==> src/rtl/rc4_decrypt_engine_if.sv <==
// Port bundle of the RC4 engine: start/done handshake, key, S-memory, ciphertext ROM, plaintext RAM.
// master = engine side, slave = controller/memory side.
interface rc4_decrypt_engine_if #(
   parameter int KEY_BYTES = 3
);
   logic                   start;
   logic [8*KEY_BYTES-1:0] key;
   logic                   busy;
   logic                   done;
   logic                   fail;
   logic [7:0]             s_addr;
   logic [7:0]             s_wdata;
   logic                   s_wren;
   logic [7:0]             s_q;
   logic [7:0]             rom_addr;
   logic [7:0]             rom_q;
   logic [7:0]             ram_addr;
   logic [7:0]             ram_wdata;
   logic                   ram_wren;

   modport master (
      input  start, key, s_q, rom_q,
      output busy, done, fail, s_addr, s_wdata, s_wren, rom_addr, ram_addr, ram_wdata, ram_wren
   );

   modport slave (
      output start, key, s_q, rom_q,
      input  busy, done, fail, s_addr, s_wdata, s_wren, rom_addr, ram_addr, ram_wdata, ram_wren
   );
endinterface

==> src/rtl/rc4_decrypt_engine.sv <==
// RC4 core: S-box init (256 cyc), key schedule (4 cyc/byte), PRGA decrypt (6 cyc/byte); start ignored while busy.
// Optional plaintext ASCII check enabled by RC4_ASCII_CHECK_EN (aborts with fail=1 on the first bad byte).
module rc4_decrypt_engine #(
   parameter int KEY_BYTES = 3,
   parameter int MSG_LEN   = 32
) (
   input  logic                        clk,
   input  logic                        reset,
   rc4_decrypt_engine_if.master        bus
);
   typedef enum logic [3:0] {
      ST_IDLE, ST_INIT, ST_K0, ST_K1, ST_K2, ST_K3,
      ST_P0, ST_P1, ST_P2, ST_P3, ST_P4, ST_P5, ST_DONE
   } state_e;

   localparam logic [7:0] LAST_K    = 8'(MSG_LEN - 1);
   localparam logic [4:0] LAST_KIDX = 5'(KEY_BYTES - 1);

   state_e                 state_q, state_d;
   logic [7:0]             i_q, i_d, j_q, j_d, k_q, k_d;
   logic [7:0]             si_q, si_d, sj_q, sj_d, rb_q, rb_d;
   logic [4:0]             kidx_q, kidx_d;
   logic [8*KEY_BYTES-1:0] key_q, key_d;
   logic                   fail_q, fail_d;
   logic [8*KEY_BYTES-1:0] key_shift;
   logic [7:0]             key_byte;
   logic [7:0]             plain;
   logic                   plain_ok;

   // kidx tracks i mod KEY_BYTES without a divider; byte 0 sits in the MSBs
   assign key_shift = key_q << (8 * kidx_q);
   assign key_byte  = key_shift[8*KEY_BYTES-1 -: 8];
   assign plain     = rb_q ^ bus.s_q;

`ifdef RC4_ASCII_CHECK_EN
   assign plain_ok = ((plain >= 8'h61) && (plain <= 8'h7A)) || (plain == 8'h20);
`else
   assign plain_ok = 1'b1;
`endif

   always_comb begin
      state_d       = state_q;
      i_d           = i_q;
      j_d           = j_q;
      k_d           = k_q;
      si_d          = si_q;
      sj_d          = sj_q;
      rb_d          = rb_q;
      kidx_d        = kidx_q;
      key_d         = key_q;
      fail_d        = fail_q;
      bus.s_addr    = 8'h00;
      bus.s_wdata   = 8'h00;
      bus.s_wren    = 1'b0;
      bus.rom_addr  = 8'h00;
      bus.ram_addr  = 8'h00;
      bus.ram_wdata = 8'h00;
      bus.ram_wren  = 1'b0;
      bus.busy      = 1'b1;
      bus.done      = 1'b0;
      bus.fail      = fail_q;

      case (state_q)
         ST_IDLE, ST_DONE: begin
            bus.busy = 1'b0;
            bus.done = (state_q == ST_DONE);
            if (state_q == ST_DONE && fail_q) bus.ram_addr = k_q;
            if (bus.start) begin
               key_d   = bus.key;
               fail_d  = 1'b0;
               i_d     = 8'h00;
               j_d     = 8'h00;
               k_d     = 8'h00;
               kidx_d  = 5'd0;
               state_d = ST_INIT;
            end
         end
         ST_INIT: begin
            bus.s_addr  = i_q;
            bus.s_wdata = i_q;
            bus.s_wren  = 1'b1;
            i_d         = i_q + 8'd1;
            if (i_q == 8'hFF) state_d = ST_K0;
         end
         ST_K0: begin
            bus.s_addr = i_q;
            state_d    = ST_K1;
         end
         ST_K1: begin
            si_d       = bus.s_q;
            j_d        = j_q + bus.s_q + key_byte;
            bus.s_addr = j_q + bus.s_q + key_byte;
            state_d    = ST_K2;
         end
         ST_K2: begin
            sj_d        = bus.s_q;
            bus.s_addr  = i_q;
            bus.s_wdata = bus.s_q;
            bus.s_wren  = 1'b1;
            state_d     = ST_K3;
         end
         ST_K3: begin
            bus.s_addr  = j_q;
            bus.s_wdata = si_q;
            bus.s_wren  = 1'b1;
            i_d         = i_q + 8'd1;
            kidx_d      = (kidx_q == LAST_KIDX) ? 5'd0 : kidx_q + 5'd1;
            if (i_q == 8'hFF) begin
               j_d     = 8'h00;
               k_d     = 8'h00;
               state_d = ST_P0;
            end else begin
               state_d = ST_K0;
            end
         end
         ST_P0: begin
            i_d          = i_q + 8'd1;
            bus.s_addr   = i_q + 8'd1;
            bus.rom_addr = k_q;
            state_d      = ST_P1;
         end
         ST_P1: begin
            si_d         = bus.s_q;
            j_d          = j_q + bus.s_q;
            bus.s_addr   = j_q + bus.s_q;
            bus.rom_addr = k_q;
            state_d      = ST_P2;
         end
         ST_P2: begin
            sj_d         = bus.s_q;
            bus.s_addr   = i_q;
            bus.s_wdata  = bus.s_q;
            bus.s_wren   = 1'b1;
            bus.rom_addr = k_q;
            state_d      = ST_P3;
         end
         ST_P3: begin
            bus.s_addr   = j_q;
            bus.s_wdata  = si_q;
            bus.s_wren   = 1'b1;
            bus.rom_addr = k_q;
            state_d      = ST_P4;
         end
         ST_P4: begin
            bus.s_addr   = si_q + sj_q;
            bus.rom_addr = k_q;
            rb_d         = bus.rom_q;
            state_d      = ST_P5;
         end
         ST_P5: begin
            bus.rom_addr = k_q;
            bus.ram_addr = k_q;
            if (plain_ok) begin
               bus.ram_wdata = plain;
               bus.ram_wren  = 1'b1;
               k_d           = k_q + 8'd1;
               state_d       = (k_q == LAST_K) ? ST_DONE : ST_P0;
            end else begin
               // k is left on the offending byte so ram_addr reports it in DONE
               fail_d  = 1'b1;
               state_d = ST_DONE;
            end
         end
         default: state_d = ST_IDLE;
      endcase
   end

   always_ff @(posedge clk) begin
      if (reset) begin
         state_q <= ST_IDLE;
         i_q     <= 8'h00;
         j_q     <= 8'h00;
         k_q     <= 8'h00;
         si_q    <= 8'h00;
         sj_q    <= 8'h00;
         rb_q    <= 8'h00;
         kidx_q  <= 5'd0;
         key_q   <= '0;
         fail_q  <= 1'b0;
      end else begin
         state_q <= state_d;
         i_q     <= i_d;
         j_q     <= j_d;
         k_q     <= k_d;
         si_q    <= si_d;
         sj_q    <= sj_d;
         rb_q    <= rb_d;
         kidx_q  <= kidx_d;
         key_q   <= key_d;
         fail_q  <= fail_d;
      end
   end
endmodule

==> src/flat_wrapper.sv <==
// flat-port wrapper written by rule: the top's interface ports become plain ports
module rc4_decrypt_engine_flat 
#(
   parameter int KEY_BYTES = 3,
   parameter int MSG_LEN   = 32
)
  (clk, reset, bus_start, bus_key, bus_s_q, bus_rom_q, bus_busy, bus_done, bus_fail, bus_s_addr, bus_s_wdata, bus_s_wren, bus_rom_addr, bus_ram_addr, bus_ram_wdata, bus_ram_wren);
  rc4_decrypt_engine_if #(.KEY_BYTES(KEY_BYTES)) bus_i ();
  input  logic clk;
  input  logic reset;
  input wire logic [$bits(bus_i.start)-1:0] bus_start;
  input wire logic [$bits(bus_i.key)-1:0] bus_key;
  input wire logic [$bits(bus_i.s_q)-1:0] bus_s_q;
  input wire logic [$bits(bus_i.rom_q)-1:0] bus_rom_q;
  output wire logic [$bits(bus_i.busy)-1:0] bus_busy;
  output wire logic [$bits(bus_i.done)-1:0] bus_done;
  output wire logic [$bits(bus_i.fail)-1:0] bus_fail;
  output wire logic [$bits(bus_i.s_addr)-1:0] bus_s_addr;
  output wire logic [$bits(bus_i.s_wdata)-1:0] bus_s_wdata;
  output wire logic [$bits(bus_i.s_wren)-1:0] bus_s_wren;
  output wire logic [$bits(bus_i.rom_addr)-1:0] bus_rom_addr;
  output wire logic [$bits(bus_i.ram_addr)-1:0] bus_ram_addr;
  output wire logic [$bits(bus_i.ram_wdata)-1:0] bus_ram_wdata;
  output wire logic [$bits(bus_i.ram_wren)-1:0] bus_ram_wren;
  assign bus_i.start = bus_start;
  assign bus_i.key = bus_key;
  assign bus_i.s_q = bus_s_q;
  assign bus_i.rom_q = bus_rom_q;
  assign bus_busy = bus_i.busy;
  assign bus_done = bus_i.done;
  assign bus_fail = bus_i.fail;
  assign bus_s_addr = bus_i.s_addr;
  assign bus_s_wdata = bus_i.s_wdata;
  assign bus_s_wren = bus_i.s_wren;
  assign bus_rom_addr = bus_i.rom_addr;
  assign bus_ram_addr = bus_i.ram_addr;
  assign bus_ram_wdata = bus_i.ram_wdata;
  assign bus_ram_wren = bus_i.ram_wren;
  rc4_decrypt_engine #(.KEY_BYTES(KEY_BYTES), .MSG_LEN(MSG_LEN)) u_core (.clk(clk), .reset(reset), .bus(bus_i));
endmodule
==> config.mk <==
export PLATFORM = ihp-sg13g2
export DESIGN_NAME = rc4_decrypt_engine_flat
export DESIGN_NICKNAME = d
export VERILOG_FILES = /design/src/rtl/rc4_decrypt_engine_if.sv /design/src/rtl/rc4_decrypt_engine.sv /design/src/flat_wrapper.sv
export SDC_FILE = /design/constraint.sdc
export NUM_CORES = 1
export LEC_CHECK = 0
export BUFFER_PORTS_ARGS = -buffer_cell sg13g2_buf_2
export CAP_MARGIN = 20
export CORE_ASPECT_RATIO = 0.5
export CORE_MARGIN = 25
export CORE_UTILIZATION = 55
export CTS_BUF_LIST = sg13g2_buf_8
export DETAILED_ROUTE_END_ITERATION = 7
export PLACE_DENSITY_LB_ADDON = 0.15
export SYNTH_ARGS = -nofsm -noshare
export SYNTH_HDL_FRONTEND = slang
export SYNTH_SLANG_ARGS = --single-unit
==> constraint.sdc <==
create_clock -name clk -period 3.2 [get_ports clk]
set_clock_uncertainty 0.2 [all_clocks]
set_input_delay 0.48 -clock clk [delete_from_list [all_inputs] [get_ports clk]]
set_output_delay 0.48 -clock clk [all_outputs]
set_load 0.03 [all_outputs]
Word level (Yosys, flattened, before mapping)
Cells that the tools add are included.
W data, S select, Z words.
{"block": "classes", "n_mux": 22, "reduce_logical": 19, "n_bitwise": 1, "n_div": 0, "add_sub_neg": 6, "eq_ne": 18, "n_shift": 1, "magnitude_cmp": 0, "mul": 0}
{"op": "$pmux W4 S12", "n": 1}
{"op": "$pmux W8 S3", "n": 2}
{"op": "$pmux W8 S6", "n": 1}
{"op": "$mux W8", "n": 5}
{"op": "$pmux W8 S4", "n": 1}
{"op": "$add A8 B8 Y8", "n": 3}
{"op": "$shl A24 B8 Y24", "n": 1}
{"op": "$eq A4 B4 Y1 const B", "n": 5}
{"op": "$add A8 B1 Y8 const B", "n": 2}
{"op": "$eq A4 B3 Y1 const B", "n": 4}
{"op": "$pmux W8 S2", "n": 1}
{"op": "$mux W4", "n": 3}
{"op": "$mux W5", "n": 2}
{"op": "$pmux W5 S2", "n": 1}
{"op": "$eq A4 B2 Y1 const B", "n": 2}
{"op": "$eq A8 B5 Y1 const B", "n": 1}
{"op": "$eq A8 B8 Y1 const B", "n": 1}
{"op": "$reduce_and A2 Y1", "n": 4}
{"op": "$reduce_or A2 Y1", "n": 4}
{"op": "$xor A8 B8 Y8", "n": 1}
{"op": "$reduce_and A3 Y1", "n": 2}
{"op": "$reduce_or A6 Y1", "n": 1}
{"op": "$add A5 B1 Y5 const B", "n": 1}
{"op": "$eq A5 B2 Y1 const B", "n": 1}
{"op": "12 further kinds", "n": 17}
{"block": "totals", "memories": 0, "mem_bits_rw": 0, "out_inout_bits": 45, "romBits": 0, "in_bits": 43, "latchBits": 0, "register_bits": 81}

Depth between registers and ports, before layout
Gate-level depths: netlist (run 1).
{"block": "logic_depth", "depth_word": 4, "ltp_mapped": 16, "depth_no_buf": 10}

Least setup slack after synthesis (run 1)
Ideal clock, no wire load.
{"block": "synth_path", "path_type": "input-to-output", "from": "input port bus_s_q[1]", "to": "output port bus_s_addr[7]", "setup_slack_ns": 0.153, "required_time_ns": 2.520, "arrival_ns": 2.367, "path_buffers": 1, "stages": 11, "path_cell_list": "buf_1 > xnor2_1 > mux2_1 > a21o_1 > a221oi_1 > a221oi_1 > o21ai_1 > a221oi_1 > or4_1 > nand4_1 > nand3_1"}
{"block": "synth_via", "elab_chain_cells": 3}
{"item": "from (decl)", "line_no": "flat_wrapper.sv:13", "text": "input wire logic [$bits(bus_i.s_q)-1:0] bus_s_q;"}
{"item": "$add A8 B8 Y8 *", "line_no": "rc4_decrypt_engine.sv:92, rc4_decrypt_engine.sv:125"}
{"item": "$add A8 B8 Y8", "line_no": "rc4_decrypt_engine.sv:92", "text": "bus.s_addr = j_q + bus.s_q + key_byte;"}
{"item": "$pmux W8 S6 *", "line_no": "rc4_decrypt_engine.sv:63", "text": "case (state_q)"}
{"item": "to (decl)", "line_no": "flat_wrapper.sv:18", "text": "output wire logic [$bits(bus_i.s_addr)-1:0] bus_s_addr;"}
Mark *: on every way between the ends. The rest lies on a longest branch, timed or not.

Final worst setup path (run 1)
{"block": "layout_path", "from": "input port bus_s_q[1]", "to": "output port bus_s_addr[5]"}
The elaborated chain is that of the path after synthesis.

==> flow_summary.ini, run 1 <==
[run_status]
outcome = finished, violations left
violations = max-fanout violations

[grt]
grt_first_pass_wirelength_mm = 37.9
antenna_found_initial = 0
grt_max_degree = 17
first_global_vias = 5885
grt_usage_pct = 8.79
grt-ovfl-total = 0

[power_and_ir_drop]
max-vdd-ir-drop_uv = 6710
switching_share_pct = 20.4
cellPowerDensity_nw_per_um2 = 194
p_seq_share_pct = 59.2
switching_power_mw = 0.492
p_int_mw = 1.92
p_clk_share_pct = 28.5
pwr-share-comb_pct = 12.2
leakagePower_nw = 433

[timing]
timing.final.crit_period_ns = 3.08
worst_slew_pin_slew_ns = 0.517
fmax_mhz = 325
post-route-period-util_pct = 96.2
finalHoldViolations = 0
finalSetupViolations = 0
slew_violations = 0
relSlewSlack_pct = 79.4
drv_fanout = 1
whs_ns = 0.0989

[die]
die_area_um2 = 36700
io_pins = 88
core_um2 = 18600
taps = 0
rows = 25
die_w_um = 247
die_y_um = 149
start_util_pct = 57.6

[detailed_routing]
drc_errors = 0
first_iter_violations = 416
dr_total_vias = 5932
totalWireLength_mm = 24.4
routed_via_density = 5.91
ant_nets = 0
wire_per_inst_um = 24.3
first_pass_iters = 5

[placement]
port_buffers = 86
dp.final_hpwl_mm = 19.6
gp_congestion = 0.540
placed_cell_area_um2 = 11800

[finish]
multiInputGateArea_um2 = 6010
syn2layout_area_growth_pct = 16.6
final_layout_size_suffix_gt1_share_pct = 11.5
regArea_um2 = 3970
final_nets = 1034
post-route-util_pct = 67.1
nFillCells = 989
final_area_um2 = 12400
antennaDiodeCount = 0

[setup_path]
crit_fanout = 8
arrival_ns = 2.40
reg2reg_depth = 10
crit_path_start_kind = input port
path_class = input port to output port
cp-end-kind = output port
crit_required_ns = 2.52

[synth]
avgSynthCellArea_um2 = 13.1
syn-cell-area_um2 = 10700
ys_warn_count = 1
yosysUniqueCellTypes = 35
synth-seq-cells = 81
syn_inst = 814
ys_seq_area_share_pct = 37.2

[flow_run]
max-cap-violations = 0

[min_path]
hold_path_depth = 2
hold_path.class = flip-flop to flip-flop

[clock_tree]
hold_buffers = 0
clock_latency_ns = 0.23
cts_max_level = 4
cts_tree = built
path_clk_slew_ns = 0.03
cts_buffer_depth = 2
root_buffer = buf_8
cts_buffers = 17
cts_sinks = 81
==> cells by family after synthesis <==
family | Yosys count | share of synthesized area [%]
and+or+nand+nor | 380 | 29.2
AOI/OAI and AO/OA | 193 | 17.8
buffers and inverters | 95 | 6.63
DFF | 81 | 37.2
xor gates and xnor gates | 48 | 6.52
muxes | 15 | 2.55
other | 2 | 0.136
==> state kept, by name, indices dropped and copies added (netlist names) <==
name,flops
u_core.j_q,8
u_core.rb_q,8
u_core.state_q,4
u_core.sj_q,8
u_core.i_q,8
u_core.si_q,8
u_core.key_q,24
u_core.kidx_q,5
u_core.k_q,8
==> through the flow <==
stage	power, mW	cells	setup WS [ns]	setup TNS [ns]
floorplan	1.64	894	0.153	0
global placement	1.72	959	0.142	0
detailed placement	1.73	959	0.0644	0
CTS	2.42	991	0.0615	0
global route	2.50	1004	-0.0212	-0.0400
finish	2.41	1004	0.123	0
==> worst max-delay path, cell delays in order <==
cell and delay, ns:
buf_4 0.08, or2_1 0.11, a221oi_1 0.22, buf_2 0.16
o21ai_1 0.13, a22oi_1 0.12, a221oi_1 0.09, buf_2 0.12
o21ai_1 0.12, buf_1 0.13, xnor2_1 0.09, o21ai_1 0.10
a21o_1 0.16, nand4_1 0.13, buf_2 0.15
==> timing repair <==
| item | CTS | global route |
|---|---|---|
| gates resized for setup | 0 | 5 |
| hold endpoints to repair | 0 | 0 |
| endpoints found under the setup margin | 0 | 4 |
| setup buffers | 0 | 13 |
==> synth_stat cells (all sizes together) <==
master  count  area, µm²
inv        23        125
tielo       1       7.26
nand2     169       1230
xnor2      33        479
and4        1       14.5
a22oi      23        250
a21oi      97        880
or2        18        165
a221oi     13        189
nand3b      3       38.1
nand4       8       87.1
xor2       15        218
a21o       11        140
dfrbpq     81       3970
nor2b      11       99.8
or3         3       38.1
and3        3       38.1
nor4        7       98.0
nand3      25        227
mux2       15        272
o21ai      49        445
nor3       10       90.7
nand2b      7       63.5
buf        72        582
and2       38        345
tiehi       1       7.26
or4         3       45.4
nor2       74        537
==> final cells by class <==
class	instances	share of cell area [%]
clock inverter	15	0.656
timing repair buffer	150	10.2
tie	82	4.78
clock buffer	17	3.22
inverter	23	1.01
multi-input combinational	636	48.2
sequential	81	31.9
==> final timing paths <==
check | from | endpoint | slack (ns)
min | u_core.key_q[23] | u_core.key_q[23] | 0.1
min reg2reg | u_core.key_q[23] | u_core.key_q[23] | 0.1
max | bus_s_q[1] | bus_s_addr[5] | 0.12
max reg2reg | u_core.i_q[0] | u_core.j_q[7] | 0.83
==> power groups by stage <==
| stage | registers, mW | clock network [mW] | logic [mW] |
|---|---|---|---|
| global placement | 1.44 | 0 | 0.280 |
| finish | 1.43 | 0.688 | 0.295 |
| floorplan | 1.43 | 0 | 0.209 |
| global route | 1.43 | 0.743 | 0.330 |
| detailed placement | 1.44 | 0 | 0.285 |
| CTS | 1.43 | 0.704 | 0.287 |
==> cell usage in the layout (no fill, tap or decap), types with 18 or more instances in the layout <==
cell      instances
nand2_1         168
a21oi_1          96
buf_2            88
dfrbpq_1         81
tiehi            81
nor2_1           74
buf_1            60
o21ai_1          49
inv_1            38
and2_1           38
xnor2_1          33
nand3_1          25
a22oi_1          23
buf_8            18
==> layer usage <==
metal	up-vias	routed length, µm	GRT usage, %
Metal2	2657	11700	20.7
Metal5	-	14	0
Metal4	4	1380	0.831
Metal3	205	11400	14.5
Metal1	3066	-	-
Note: power is estimated with default switching activity, not from simulation.
==> run 2, diff against run 1 <==
- CORE_UTILIZATION: 55 -> 60
==> flow_summary.ini, run 2 (synthesis results as in run 1) <==
[die]
die_w_um = 239
io_pins = 88
die_y_um = 144
core_um2 = 17100
die_area_um2 = 34500
rows = 24
start_util_pct = 62.6
taps = 0

[timing]
relSlewSlack_pct = 74.5
rsz0062_at_grt = true
whs_ns = 0.100
drv_fanout = 1
worst_slew_pin_slew_ns = 0.640
fmax_mhz = 327
post-route-period-util_pct = 95.5
slew_violations = 0
timing.final.crit_period_ns = 3.05
finalHoldViolations = 0
finalSetupViolations = 0

[grt]
grt-ovfl-total = 0
grt_usage_pct = 9.32
antenna_found_initial = 0
grt_first_pass_wirelength_mm = 38.5
grt_max_degree = 17
first_global_vias = 5819

[finish]
final_common_cell = nand2_1
final_nets = 1036
final_layout_size_suffix_gt1_share_pct = 12.1
antennaDiodeCount = 0
top_register = u_core.key_q
syn2layout_area_growth_pct = 17.6
final_area_um2 = 12600
largest_reg_flops = 24
final_cell_mix = nand2_1 (168), a21oi_1 (96), buf_2 (85)

[clock_tree]
clock_latency_ns = 0.23
path_clk_slew_ns = 0.03
cts_buffers = 17
cts_max_level = 4
cts_sinks = 81
hold_buffers = 0
cts_tree = built
root_buffer = buf_8
cts_buffer_depth = 2

[setup_path]
crit_path_start_kind = input port
arrival_ns = 2.37
path_class = input port to output port
crit_fanout = 8
crit_required_ns = 2.52
critPathSlowestCell = a221oi_1
cp-end-kind = output port
max_stage_delay_ns = 0.25
crit_chain = buf_16 -> or2_1 -> a221oi_1 -> buf_1 -> nor2_1 -> o21ai_1 -> a21oi_1 -> o21ai_1 -> buf_2 -> buf_2 -> or4_2 -> nand4_1 -> xnor2_1 -> o21ai_1 -> buf_2
reg2reg_setup_slack_ns = 0.86

[run_status]
outcome = finished, violations left
violations = max-fanout violations

[detailed_routing]
routed_via_density = 6.04
ant_nets = 0
totalWireLength_mm = 24.8
wire_per_inst_um = 24.7
dr_total_vias = 6076
first_pass_iters = 5
drc_errors = 0
first_iter_violations = 537

[placement]
placed_cell_area_um2 = 11800
port_buffers = 86
dp.final_hpwl_mm = 19.5
gp_congestion = 0.477

[power_and_ir_drop]
leakagePower_nw = 338
max-vdd-ir-drop_uv = 26700
cellPowerDensity_nw_per_um2 = 193

[flow_run]
max-cap-violations = 0

[min_path]
hold_path.class = flip-flop to flip-flop
## run 2: changes by cell type in the layout (fill, tap and decap cells not counted), sizes merged
cell  delta
buf      +2
## run 2: area by class of cell
type	count	area, µm²
Tie cell	82	595
Inverter	23	125
Clock buffer	17	401
Clock inverter	15	81.6
Sequential cell	81	3980
Fill cell	858	4510
Timing Repair Buffer	152	1370
Multi-Input combinational cell	636	6000
## run 2: layer usage
| layer | vias up | part of all wire (%) | global-route usage [%] | wire length, µm |
|---|---|---|---|---|
| Metal4 | 4 | 5.9 | 0.112 | 1480 |
| Metal2 | 2722 | 51 | 23.2 | 12600 |
| Metal1 | 3077 | - | - | - |
| Metal5 | - | 0.056 | 0 | 14 |
| Metal3 | 273 | 43 | 14.8 | 10800 |
## run 2: worst paths after layout
path                                      start               to  cells past startpoint
worst min-delay path            u_core.key_q[8]  u_core.key_q[8]                      2
worst min register to register  u_core.key_q[8]  u_core.key_q[8]                      2
worst max register to register    u_core.i_q[0]    u_core.j_q[7]                     10
worst max-delay path                 bus_s_q[1]    bus_s_addr[6]                     15
## run 2: stage by stage
step	TNS [ns]	instances	power (mW)	utilization, %	setup WS [ns]
after detailed placement	0	952	1.73	69.0	0.0239
after floorplan	0	894	1.64	-	0.153
after global placement	0	952	1.72	69.0	0.116
final	0	1006	2.43	73.6	0.145
after global routing	-0.0313	1006	2.52	73.6	-0.0229
after CTS	0	989	2.42	72.1	0.0731
## run 2: power by group
group | switching, mW | total (mW) | internal [mW]
registers | 0.0176 | 1.43 | 1.41
clock network | 0.292 | 0.693 | 0.401
logic | 0.192 | 0.306 | 0.114
## run 2: timing repair
action                                  CTS  global route
pin swaps                                 2            18
gates resized for setup                   0            20
endpoints found under the setup margin    1             3
setup buffers                             5            17
## run 2: worst max-delay path: cells and delay by family
family,cells,cell delay [ns]
AND/OR/NAND/NOR,4,0.38
AO/OA/AOI/OAI,5,0.77
buffers and inverters,5,0.58
XOR/XNOR,1,0.15
